[config.mk]
export PLATFORM = asap7
export DESIGN_NAME = csr_llbit_unit
export DESIGN_NICKNAME = d
export VERILOG_FILES = /design/src/rtl/csr_llbit_unit.sv
export SDC_FILE = /design/constraint.sdc
export NUM_CORES = 1
export LEC_CHECK = 0
export ABC_CLOCK_PERIOD_IN_PS = 390
export BUFFER_PORTS_ARGS = -buffer_cell BUFx2_ASAP7_75t_R
export CORE_UTILIZATION = 34
export CORNER = TC
export CTS_CLUSTER_SIZE = 25
export DETAILED_ROUTE_END_ITERATION = 12
export PLACE_DENSITY = 0.64
export SLEW_MARGIN = 10
export SYNTH_ARGS = -nofsm -noshare
export SYNTH_HDL_FRONTEND = slang
export SYNTH_SLANG_ARGS = --single-unit
[constraint.sdc]
# times in ps, capacitances in fF
create_clock -name clk -period 390 [get_ports clk]
set_clock_uncertainty 5 [all_clocks]
set_input_delay 78 -clock clk [delete_from_list [all_inputs] [get_ports clk]]
set_output_delay 78 -clock clk [all_outputs]
set_load 1 [all_outputs]
[src/rtl/csr_llbit_unit.sv]
// csr_llbit_unit: execute-side responder for CSRRD/CSRWR/CSRXCHG and LL.W/SC.W.
// Holds CRMD, PRMD, ERA, SAVE0-3, TID, LLBCTL (KLO) and the LLBit. It returns the
// rd writeback through a one-deep registered response slot with valid/ready,
// and applies exception-entry and ERTN side effects.

`ifndef ALU_CSRRD
`define ALU_CSRRD   8'h80
`endif
`ifndef ALU_CSRWR
`define ALU_CSRWR   8'h81
`endif
`ifndef ALU_CSRXCHG
`define ALU_CSRXCHG 8'h82
`endif
`ifndef ALU_LLW
`define ALU_LLW     8'h83
`endif
`ifndef ALU_SCW
`define ALU_SCW     8'h84
`endif

module csr_llbit_unit #(
    parameter logic [31:0] CRMD_RST = 32'h0000_0008,
    parameter logic [31:0] TID_RST  = 32'h0
) (
    input  logic        clk,
    input  logic        rst_n,
    input  logic        req_valid,
    output logic        req_ready,
    input  logic [7:0]  req_aluop,
    input  logic [13:0] req_csr_addr,
    input  logic [31:0] req_wdata,
    input  logic [31:0] req_mask,
    input  logic [4:0]  req_rd,
    output logic        resp_valid,
    input  logic        resp_ready,
    output logic        resp_we,
    output logic [4:0]  resp_rd,
    output logic [31:0] resp_data,
    output logic        sc_success,
    input  logic        excp_valid,
    input  logic [31:0] excp_pc,
    input  logic        ertn_valid,
    input  logic        flush,
    output logic        llbit,
    output logic [1:0]  crmd_plv,
    output logic        crmd_ie,
    output logic [31:0] era_out
);

    localparam logic [13:0] A_CRMD   = 14'h0;
    localparam logic [13:0] A_PRMD   = 14'h1;
    localparam logic [13:0] A_ERA    = 14'h6;
    localparam logic [13:0] A_SAVE0  = 14'h30;
    localparam logic [13:0] A_SAVE1  = 14'h31;
    localparam logic [13:0] A_SAVE2  = 14'h32;
    localparam logic [13:0] A_SAVE3  = 14'h33;
    localparam logic [13:0] A_TID    = 14'h40;
    localparam logic [13:0] A_LLBCTL = 14'h60;

    // CSR state. CRMD keeps only its architected bits [8:0]: PLV[1:0], IE[2], DA.. DATM.
    logic [8:0]  r_crmd;
    logic [2:0]  r_prmd;
    logic [31:0] r_era;
    logic [31:0] r_save0;
    logic [31:0] r_save1;
    logic [31:0] r_save2;
    logic [31:0] r_save3;
    logic [31:0] r_tid;
    logic        r_llbit;
    logic        r_klo;

    // Response slot
    logic        r_resp_valid;
    logic        r_resp_we;
    logic [4:0]  r_resp_rd;
    logic [31:0] r_resp_data;
    logic        r_sc_success;

    logic        w_accept;
    logic        w_is_csr;
    logic        w_is_llw;
    logic        w_is_scw;
    logic        w_csr_we;
    logic [31:0] w_rdata;
    logic [31:0] w_new;

    // Exception/ERTN/flush own the cycle; otherwise accept when the slot frees up.
    assign req_ready = !excp_valid && !ertn_valid && !flush && (!r_resp_valid || resp_ready);
    assign w_accept  = req_valid && req_ready;
    assign w_is_csr  = (req_aluop == `ALU_CSRRD) || (req_aluop == `ALU_CSRWR) ||
                       (req_aluop == `ALU_CSRXCHG);
    assign w_is_llw  = (req_aluop == `ALU_LLW);
    assign w_is_scw  = (req_aluop == `ALU_SCW);
    assign w_csr_we  = w_accept && ((req_aluop == `ALU_CSRWR) || (req_aluop == `ALU_CSRXCHG));

    // Read mux: current (old) value of the addressed CSR, 0 for unimplemented numbers.
    always_comb begin
        w_rdata = 32'h0;
        case (req_csr_addr)
            A_CRMD:   w_rdata = {23'h0, r_crmd};
            A_PRMD:   w_rdata = {29'h0, r_prmd};
            A_ERA:    w_rdata = r_era;
            A_SAVE0:  w_rdata = r_save0;
            A_SAVE1:  w_rdata = r_save1;
            A_SAVE2:  w_rdata = r_save2;
            A_SAVE3:  w_rdata = r_save3;
            A_TID:    w_rdata = r_tid;
            A_LLBCTL: w_rdata = {29'h0, r_klo, 1'b0, r_llbit};
            default:  w_rdata = 32'h0;
        endcase
    end

    // Effective new value: full replace for CSRWR, masked merge for CSRXCHG.
    always_comb begin
        w_new = w_rdata;
        if (req_aluop == `ALU_CSRWR) begin
            w_new = req_wdata;
        end else if (req_aluop == `ALU_CSRXCHG) begin
            w_new = (w_rdata & ~req_mask) | (req_wdata & req_mask);
        end
    end

    // CRMD/PRMD/ERA: exception entry wins over ERTN; CSR writes cannot coincide with either.
    always_ff @(posedge clk or negedge rst_n) begin
        if (!rst_n) begin
            r_crmd <= CRMD_RST[8:0];
            r_prmd <= 3'h0;
            r_era  <= 32'h0;
        end else if (excp_valid) begin
            r_prmd      <= r_crmd[2:0];
            r_crmd[2:0] <= 3'h0;
            r_era       <= excp_pc;
        end else if (ertn_valid) begin
            r_crmd[2:0] <= r_prmd;
        end else if (w_csr_we) begin
            if (req_csr_addr == A_CRMD) r_crmd <= w_new[8:0];
            if (req_csr_addr == A_PRMD) r_prmd <= w_new[2:0];
            if (req_csr_addr == A_ERA)  r_era  <= w_new;
        end
    end

    // Scratch and TID registers: plain CSR writes only.
    always_ff @(posedge clk or negedge rst_n) begin
        if (!rst_n) begin
            r_save0 <= 32'h0;
            r_save1 <= 32'h0;
            r_save2 <= 32'h0;
            r_save3 <= 32'h0;
            r_tid   <= TID_RST;
        end else if (w_csr_we) begin
            if (req_csr_addr == A_SAVE0) r_save0 <= w_new;
            if (req_csr_addr == A_SAVE1) r_save1 <= w_new;
            if (req_csr_addr == A_SAVE2) r_save2 <= w_new;
            if (req_csr_addr == A_SAVE3) r_save3 <= w_new;
            if (req_csr_addr == A_TID)   r_tid   <= w_new;
        end
    end

    // LLBit/KLO: ERTN clears LLBit unless KLO keeps it (consuming KLO); ops set/clear it.
    always_ff @(posedge clk or negedge rst_n) begin
        if (!rst_n) begin
            r_llbit <= 1'b0;
            r_klo   <= 1'b0;
        end else if (excp_valid) begin
            r_llbit <= r_llbit;
        end else if (ertn_valid) begin
            if (r_klo) r_klo   <= 1'b0;
            else       r_llbit <= 1'b0;
        end else if (w_accept) begin
            if (w_is_llw) begin
                r_llbit <= 1'b1;
            end else if (w_is_scw) begin
                r_llbit <= 1'b0;
            end else if (w_csr_we && (req_csr_addr == A_LLBCTL)) begin
                if (w_new[1]) r_llbit <= 1'b0;
                r_klo <= w_new[2];
            end
        end
    end

    // Response slot: refill on accept, drop on consume, exception or flush.
    always_ff @(posedge clk or negedge rst_n) begin
        if (!rst_n) begin
            r_resp_valid <= 1'b0;
            r_resp_we    <= 1'b0;
            r_resp_rd    <= 5'h0;
            r_resp_data  <= 32'h0;
            r_sc_success <= 1'b0;
        end else if (excp_valid || flush) begin
            r_resp_valid <= 1'b0;
        end else if (w_accept) begin
            r_resp_valid <= 1'b1;
            r_resp_we    <= w_is_csr || w_is_scw;
            r_resp_rd    <= req_rd;
            r_resp_data  <= w_is_csr ? w_rdata : (w_is_scw ? {31'h0, r_llbit} : 32'h0);
            r_sc_success <= w_is_scw && r_llbit;
        end else if (resp_ready) begin
            r_resp_valid <= 1'b0;
        end
    end

    assign resp_valid = r_resp_valid;
    assign resp_we    = r_resp_we;
    assign resp_rd    = r_resp_rd;
    assign resp_data  = r_resp_data;
    assign sc_success = r_sc_success;
    assign llbit      = r_llbit;
    assign crmd_plv   = r_crmd[1:0];
    assign crmd_ie    = r_crmd[2];
    assign era_out    = r_era;

endmodule

==> results of run 1 <==
cells by family after synthesis:
kind of cell,Yosys count,share of synthesized area (%)
AOI/OAI and AO/OA,432,24.6
other,1,0.0212
buffers and inverters,245,7.07
DFF,246,45.2
and+or+nand+nor,499,23.0
xor gates and xnor gates,1,0.0778
through the flow:
| stage | utilization, % | setup TNS (ps) | setup WS [ps] | instance area [µm²] | hold slack, ps |
|---|---|---|---|---|---|
| finish | 41.2 | 0 | 27.7 | 246 | 11.7 |
| global route | 41.2 | 0 | 14.3 | 246 | 9.57 |
| CTS | 41.2 | 0 | 43.1 | 246 | 9.02 |
| detailed placement | 40.3 | -1268 | -20.3 | 241 | 52.8 |
| global placement | 40.3 | -687 | -15.5 | 241 | 51.7 |
| floorplan | - | 0 | 11.2 | 217 | 46.3 |
sequential cells by signal (all words and copies together) (netlist names):
signal / cells
r_save1: 32
r_tid: 32
r_prmd: 3
resp_valid: 1
r_save0: 32
r_save2: 32
r_klo: 1
resp_rd: 5
llbit: 1
resp_we: 1
sc_success: 1
r_crmd: 9
resp_data: 32
r_save3: 32
era_out: 32
layer usage:
metal / share of wire [%] / track usage, %
M2: 36 / 21.6
M3: 49 / 19.9
M4: 9.7 / 1.82
M5: 4.8 / 2.82
M6: 0 / 0
M7: 0.12 / 0
area by class of cell:
cell class                 count  area (µm²)
inverter                     130        5.69
timing repair buffer         311        27.4
tap                          180        5.25
sequential                   246        93.3
multi-input combinational    932        98.4
clock buffer                  21        5.02
tie                          246        10.8
clock inverter                 3       0.277
fill                        2943         351
worst paths after layout:
check / startpoint / endpoint / slack (ps) / cells after the start
max: resp_valid / r_save0[20] / 28 / 8
min: rst_n / era_out[25] / 12 / 2
max reg2reg: resp_valid / r_save0[20] / 28 / 8
min reg2reg: resp_data[2] / resp_data[2] / 52 / 1
max in group asynchronous: rst_n / resp_valid / 239 / 3
min in group clk: req_rd[2] / resp_rd[2] / 22 / 3
power by group:
part	switching (mW)	internal [mW]
combinational	0.107	0.0739
sequential	0.00940	0.608
clock	0.264	0.269
total	0.381	0.951
synthesized netlist by cell type (3+ instances only):
library cell             instances
DFFASRHQNx1_ASAP7_75t_R        246
AO21x1_ASAP7_75t_R             187
NOR2x1_ASAP7_75t_R             182
INVx1_ASAP7_75t_R              130
BUFx2_ASAP7_75t_R               98
OR3x1_ASAP7_75t_R               78
OR4x1_ASAP7_75t_R               66
AO21x2_ASAP7_75t_R              59
AO22x1_ASAP7_75t_R              54
OR2x2_ASAP7_75t_R               41
NAND2x1_ASAP7_75t_R             37
OA21x2_ASAP7_75t_R              35
OR5x1_ASAP7_75t_R               27
AO31x2_ASAP7_75t_R              26
NAND3x1_ASAP7_75t_R             24
OA31x2_ASAP7_75t_R              24
AND2x2_ASAP7_75t_R              17
OAI22x1_ASAP7_75t_R             15
AND3x1_ASAP7_75t_R              14
BUFx3_ASAP7_75t_R               12
AOI21x1_ASAP7_75t_R             10
AND4x1_ASAP7_75t_R               9
OA22x2_ASAP7_75t_R               5
OAI21x1_ASAP7_75t_R              5
BUFx6f_ASAP7_75t_R               4
OA211x2_ASAP7_75t_R              4
OA33x2_ASAP7_75t_R               4
NOR3x1_ASAP7_75t_R               3
==> run summary, run 1 <==
For the number of nets in the final layout, the log shows 2012. Setup repair after global routing left no endpoint under its margin. The capturing element type of the critical path is a register. The layout cell share with drive strength beyond 1 is 29.3%. The clock insertion delay at the later pin of the skew report was 84 ps; the post-cts gate resize count was 0. Post-synthesis to final-layout area growth: 19.3%.

The antenna diode count was 0. Together, buffers and inverters on the worst path number 2. The run gives 207 as the number of placed I/O pins. The run gives 1424 as the post-synthesis instance total. Across all layers, the routed design uses 16000 vias.

The tools report the root buffer cell as BUFx8_ASAP7_75t_R. From left edge to right edge, the die measures 26.6 µm. The number of different library cells in the post-synthesis netlist came out at 36.

STA classifies the critical path startpoint as a register. Counting flops with an async set or reset pin after synthesis yields a share of 100%. Number of hold-slack violations in the final timing report: 0. The type of the worst setup path was register to register.

The half-perimeter wire length after placement is 4060 µm, and the total global-route track usage is 9.46%. Setup violations remaining at the end of the flow were counted as 0. The total count of max-transition violations in the final report came out at 0. The most used flip-flop cell after synthesis is DFFASRHQNx1_ASAP7_75t_R. The total of buffers placed on input and output ports is 206, and the remaining global-route overflow is 0. The floorplan step defined a die boundary enclosing 709 µm². In the layout the commonest cells are DFFASRHQNx1_ASAP7_75t_R, TIEHIx1_ASAP7_75t_R, BUFx2_ASAP7_75t_R.

In this run the cell area of the synthesized design comes to 206 µm². The clock drives 246 sinks. The number of warnings issued by yosys is 1, and the maximum clock insertion buffer count is 3.

By area the synthesized netlist is led by DFFASRHQNx1_ASAP7_75t_R, AO21x1_ASAP7_75t_R, NOR2x1_ASAP7_75t_R. Counting I/O delays and the setup requirement, the final critical path takes 362 ps. Summed over its instances, the top area cell type makes up 45.2% of the synthesized netlist area.

The total setup buffers inserted after CTS is 0, and the power per cell area is 5420 nW/µm². In the final routing, the length of wire on M2 measures 2060 µm. For the worst setup path, the data required time is 457 ps.

Wire segments on M3 add up to 2810 µm in the final route. The signal on the critical path passes through NOR2x1 > OR5x1 > NOR2x1 > BUFx6f > AND3x1 > BUFx24 > NOR2x1 > AO21x2. In this run, synthesis produced a sequential element count of 246. The routed wire length per instance came out at 2.76 µm. Peak ir drop on the vdd network: 2.49 mV. The run gives 204 nW as the leakage power summed over all cells.

Total power for the finished layout comes to 1.33 mW. The first-pass GRT wire length is 8460 µm. The most numerous cell type found on the critical path is NOR2x1_ASAP7_75t_R. In this run, the number of DRC markers left after iteration 0 of detailed routing was 322. The count of hold-fix buffers inserted at cts was 1.

The finished layout holds 2069 standard cells, fillers aside. Arrival time of data at the critical path endpoint: 430 ps. The logs give 552 µm for the M4 wire length and 1 for the H-tree depth reported by CTS. The count of maximum capacitance violations is 0. Along the worst path, the maximum fanout reaches 40.

For the DRC violations left, the log shows 0. The clock transition time at the flip-flop clock pins of the worst setup and hold paths was 16 ps; the largest net degree at the start of global routing was 80. The worst stage delay on the critical path is 62 ps.

The max-slew headroom at the worst pin is 48.3%. The tightest min-delay check is of the primary input to async pin type. The run gives 14800 as the number of global-route vias before repair. Dividing the final minimum period by the clock period gives 92.9%.

Before antenna repair, the detailed router went through 4 iterations. TritonCTS built the clock tree. The initial standard-cell utilization of the core was 34.5%. Summed over all instances, the cell type with the most area after synthesis is DFFASRHQNx1_ASAP7_75t_R.

The flow ran to the end, and the final reports show no timing, DRC or antenna violations. The initialized floorplan defines 90 standard-cell rows. In this run the remaining antenna-violating nets after routing total 0.

Static timing analysis puts the maximum clock frequency at 2760 MHz. The part of the Yosys area used for sequential elements was 45.2%. The cell count after placement is 2044, and the die boundary height is 26.6 µm.

The number of vias per cell was 7.73. The measured slew at the worst slew-check pin works out to 165 ps. On the critical path the largest part of the delay comes from simple AND/OR/NAND/NOR gates.

The master of the slowest instance on the critical path was DFFASRHQNx1_ASAP7_75t_R. Routability-driven placement finished with a final weighted congestion of 0.577. The number of clock buffers added by TritonCTS is 15. The synthesized area per cell came out at 0.145 µm². The final layout contains routed wiring with a total length of 5710 µm.

Area inside the core boundary: 597 µm².
Power figures use the tool's default switching activity.
==> run 2, diff against run 1 <==
--- a/config.mk
+++ b/config.mk
@@ -12,6 +12,7 @@
 export CTS_CLUSTER_SIZE = 25
 export DETAILED_ROUTE_END_ITERATION = 12
 export PLACE_DENSITY = 0.64
+export REMOVE_ABC_BUFFERS = 1
 export SLEW_MARGIN = 10
 export SYNTH_ARGS = -nofsm -noshare
 export SYNTH_HDL_FRONTEND = slang
==> run 2 against run 1 <==
  * Die area is the same
  * First-iteration DRC count grew 29%
  * Wire length grew 1.8%
  * Setup slack gained 9.5 ps
  * Cell count is the same
  * Critical path depth shrank 1
  * Sequential cell count is the same
  * Combinational power is essentially flat
  * Utilization grew 0.10 points
  * Total power grew 5.8%
  * Sequential share of layout area shrank 0.094 points
  * Clock-buffer cell count grew 1
==> run summary, run 2 (synthesis gave the netlist of run 1 again) <==
The overall die area is 709 µm², and the total global-route track usage is 9.61%. Combinational logic is responsible for 12.9% of the overall power. Net switching is 28.1% of the power.

The routed design uses 686 µm of M4 wire. The violation count after the first detailed-routing iteration came out at 416. STA classifies the critical path endpoint as a register. Data on the critical path is required at its endpoint by 460 ps.

The tools report the number of filler cells placed in the layout as 2904. The worst register-to-register path begins at resp_valid. The master of the slowest instance on the critical path is DFFASRHQNx1_ASAP7_75t_R. The arrival time of data at the critical path endpoint is 422 ps, and the max-slew headroom at the worst pin is 39.5%. The aggregate negative setup slack was 0 ps.

The run finished with clean final reports. The number of CTS-inserted buffers was 16. Per report_power, the clock group accounts for 43.3% of the total. For the area taken by multi-input logic gates, the log shows 98.4 µm². The largest net degree at the start of global routing is 80, and the clock transition time at the flip-flop clock pins of the worst setup and hold paths is 17 ps.

The cell sitting at the root of the clock tree is a BUFx8_ASAP7_75t_R. After detailed routing, the wire length on M2 is 2300 µm. The power spent charging and discharging nets was 0.395 mW.

The final layout contains routed wiring with a total length of 5810 µm. The tool flagged a number of max-cap violations equal to 0. Cell internal power was estimated by the tool at 1.01 mW. TritonCTS built the clock tree.

The logs give 246 for the number of clock sinks and 0 for the count of antenna-violating nets left after detailed routing. In the final design database the tool counted 2010 nets. The tools report the antenna diode count as 0.

The cell seen most often among critical-path stages is NOR2x1_ASAP7_75t_R. Detailed routing inserted a total of 16200 vias. Among cell families on the critical path, the largest total delay comes from simple AND/OR/NAND/NOR gates. VDD sags by at most 2.94 mV. The logs give 0 for the DRC violations left and 3 for the maximum clock insertion buffer count. The count of buffers added on input and output ports is 206. From synthesis to final layout, the design area changed by 19.6%. For the worst flop-to-flop path, the logic depth is 7.

The number of setup violations in the final report is 0, and the leakage power summed over all cells is 203 nW. The min-delay analysis places its worst path in the category primary input to async pin. Sequential cell area: 93.3 µm². Sequential cells account for 43.8% of the total power. The total setup buffers inserted after CTS was 0. Setup repair after global routing left no endpoint under its margin. Dividing the final minimum period by the clock period gives 90.4%.

Across all register-to-register paths, the minimum setup slack is 37 ps. In the detailed route, the total length drawn on M3 is 2690 µm. Leaving out fill and tap cells, the most frequent cells in the layout are DFFASRHQNx1_ASAP7_75t_R, TIEHIx1_ASAP7_75t_R, BUFx2_ASAP7_75t_R.

The number of global-route vias before repair came out at 14500. The first global-routing pass estimated 8550 µm of wire. For the finished layout, the period the worst path requires is 353 ps.

Dividing the detail-routed wire length by the instance count gives 2.81 µm. Along the worst path, the maximum fanout reaches 36. Including well taps, the total number of placed cells is 2041. The area inside the core boundary was 597 µm²; the final cell count without fillers was 2069. The measured slew at the worst slew-check pin was 194 ps; the number of vias per cell was 7.85. 207 I/O pins were placed.

Setup slack closes at 37.3 ps. Walking the worst path, the cells encountered are NOR2x1 > OR5x1 > NOR2x1 > AND5x1 > BUFx10 > NOR2x1 > AO21x2. The number of buffer and inverter instances along the worst setup path works out to 1. Dividing total power by cell area gives a power density of 5710 nW/µm².

The post-route netlist has 29.3% of its cells at a drive strength greater than 1. The final core utilization is 41.3%, and the number of hold-slack violations in the final timing report is 0. Worst stage delay on the critical path: 62 ps. The worst register-to-register path ends at r_save2[17].

For this run, the top clock speed supported by timing is 2840 MHz. The run gives 4 as the number of detailed-routing iterations run before antenna repair. Once the floorplan was initialized, standard cells occupied 34.5% of the core. The worst setup path is launched from a register. The logs give 4120 µm for the half-perimeter wire length after placement and 0 for the post-cts gate resize count. The die boundary height works out to 26.6 µm. Global routing finished with a remaining overflow of 0. The run gives 0 as the total count of max-transition violations in the final report. For the worst-skew pair, the clock arrives at the later sink with an insertion delay of 88 ps. The H-tree depth reported by CTS is 1, and the final weighted congestion in routability-driven placement is 0.579. At the placement stage, the worst setup path has a slack of -12.8 ps.

The horizontal die dimension is 26.6 µm. The initialized floorplan defines 90 standard-cell rows. By startpoint and endpoint, the worst setup path is classified as register to register.
-- run 2: changes by cell type in the layout (fill, tap and decap cells not counted) --
cell	before	now
BUFx2_ASAP7_75t_R	210	206
BUFx10_ASAP7_75t_R	1	7
CKINVDCx5p33_ASAP7_75t_R	0	2
BUFx3_ASAP7_75t_R	57	64
BUFx24_ASAP7_75t_R	1	0
BUFx6f_ASAP7_75t_R	45	34
BUFx8_ASAP7_75t_R	6	5
BUFx16f_ASAP7_75t_R	12	14
-- run 2: area by class of cell --
cell class | instances | share of cell area, %
clock buffers | 22 | 2.44
clock inverters | 5 | 0.372
inverters | 130 | 2.31
multi-input cells | 932 | 39.9
flip-flops and latches | 246 | 37.8
well taps | 180 | 2.13
tie cells | 246 | 4.36
repair buffers | 308 | 10.7
-- run 2: power by group through the flow --
stage / logic, mW / clock network, mW / registers [mW]
3_3_place_gp: 0.179 / 0 / 0.632
4_1_cts: 0.180 / 0.617 / 0.618
5_1_grt: 0.191 / 0.637 / 0.617
6_report: 0.181 / 0.610 / 0.617
3_5_place_dp: 0.180 / 0 / 0.632
2_1_floorplan: 0.0872 / 0 / 0.630
-- run 2: how the worst max path moves through the flow --
stage                          from          end  slack [ps]  cells past startpoint
floorplan              req_aluop[1]  r_save2[11]        -168                      6
global placement    req_csr_addr[1]   r_save1[0]          -9                      8
detailed placement  req_csr_addr[1]   r_save1[0]         -13                      8
CTS                      resp_valid  era_out[20]          52                      8
global route             resp_valid  r_save2[17]          34                      7
finish                   resp_valid  r_save2[17]          37                      7
-- run 2: routing by layer --
metal / GRT usage (%) / share of wire [%] / up-vias
M1: - / - / 5634
M2: 24.4 / 40 / 9233
M3: 18.9 / 46 / 1238
M4: 2.42 / 12 / 135
M5: 1.36 / 2.3 / 0
M6: 0 / 0 / 0
M7: 0 / 0 / -
-- run 2: stage by stage --
| step | hold slack [ps] | area [µm²] | power (mW) |
|---|---|---|---|
| floorplan | 46.3 | 208 | 0.718 |
| CTS | 1.50 | 247 | 1.42 |
| global route | 14.4 | 247 | 1.45 |
| global placement | 52.2 | 240 | 0.811 |
| detailed placement | 52.7 | 240 | 0.812 |
| finish | 5.89 | 247 | 1.41 |
-- run 2: repair_timing --
action                                  CTS  global route
endpoints found under the setup margin    0             0
hold buffers                              0             1
endpoints found under the hold margin     0             2
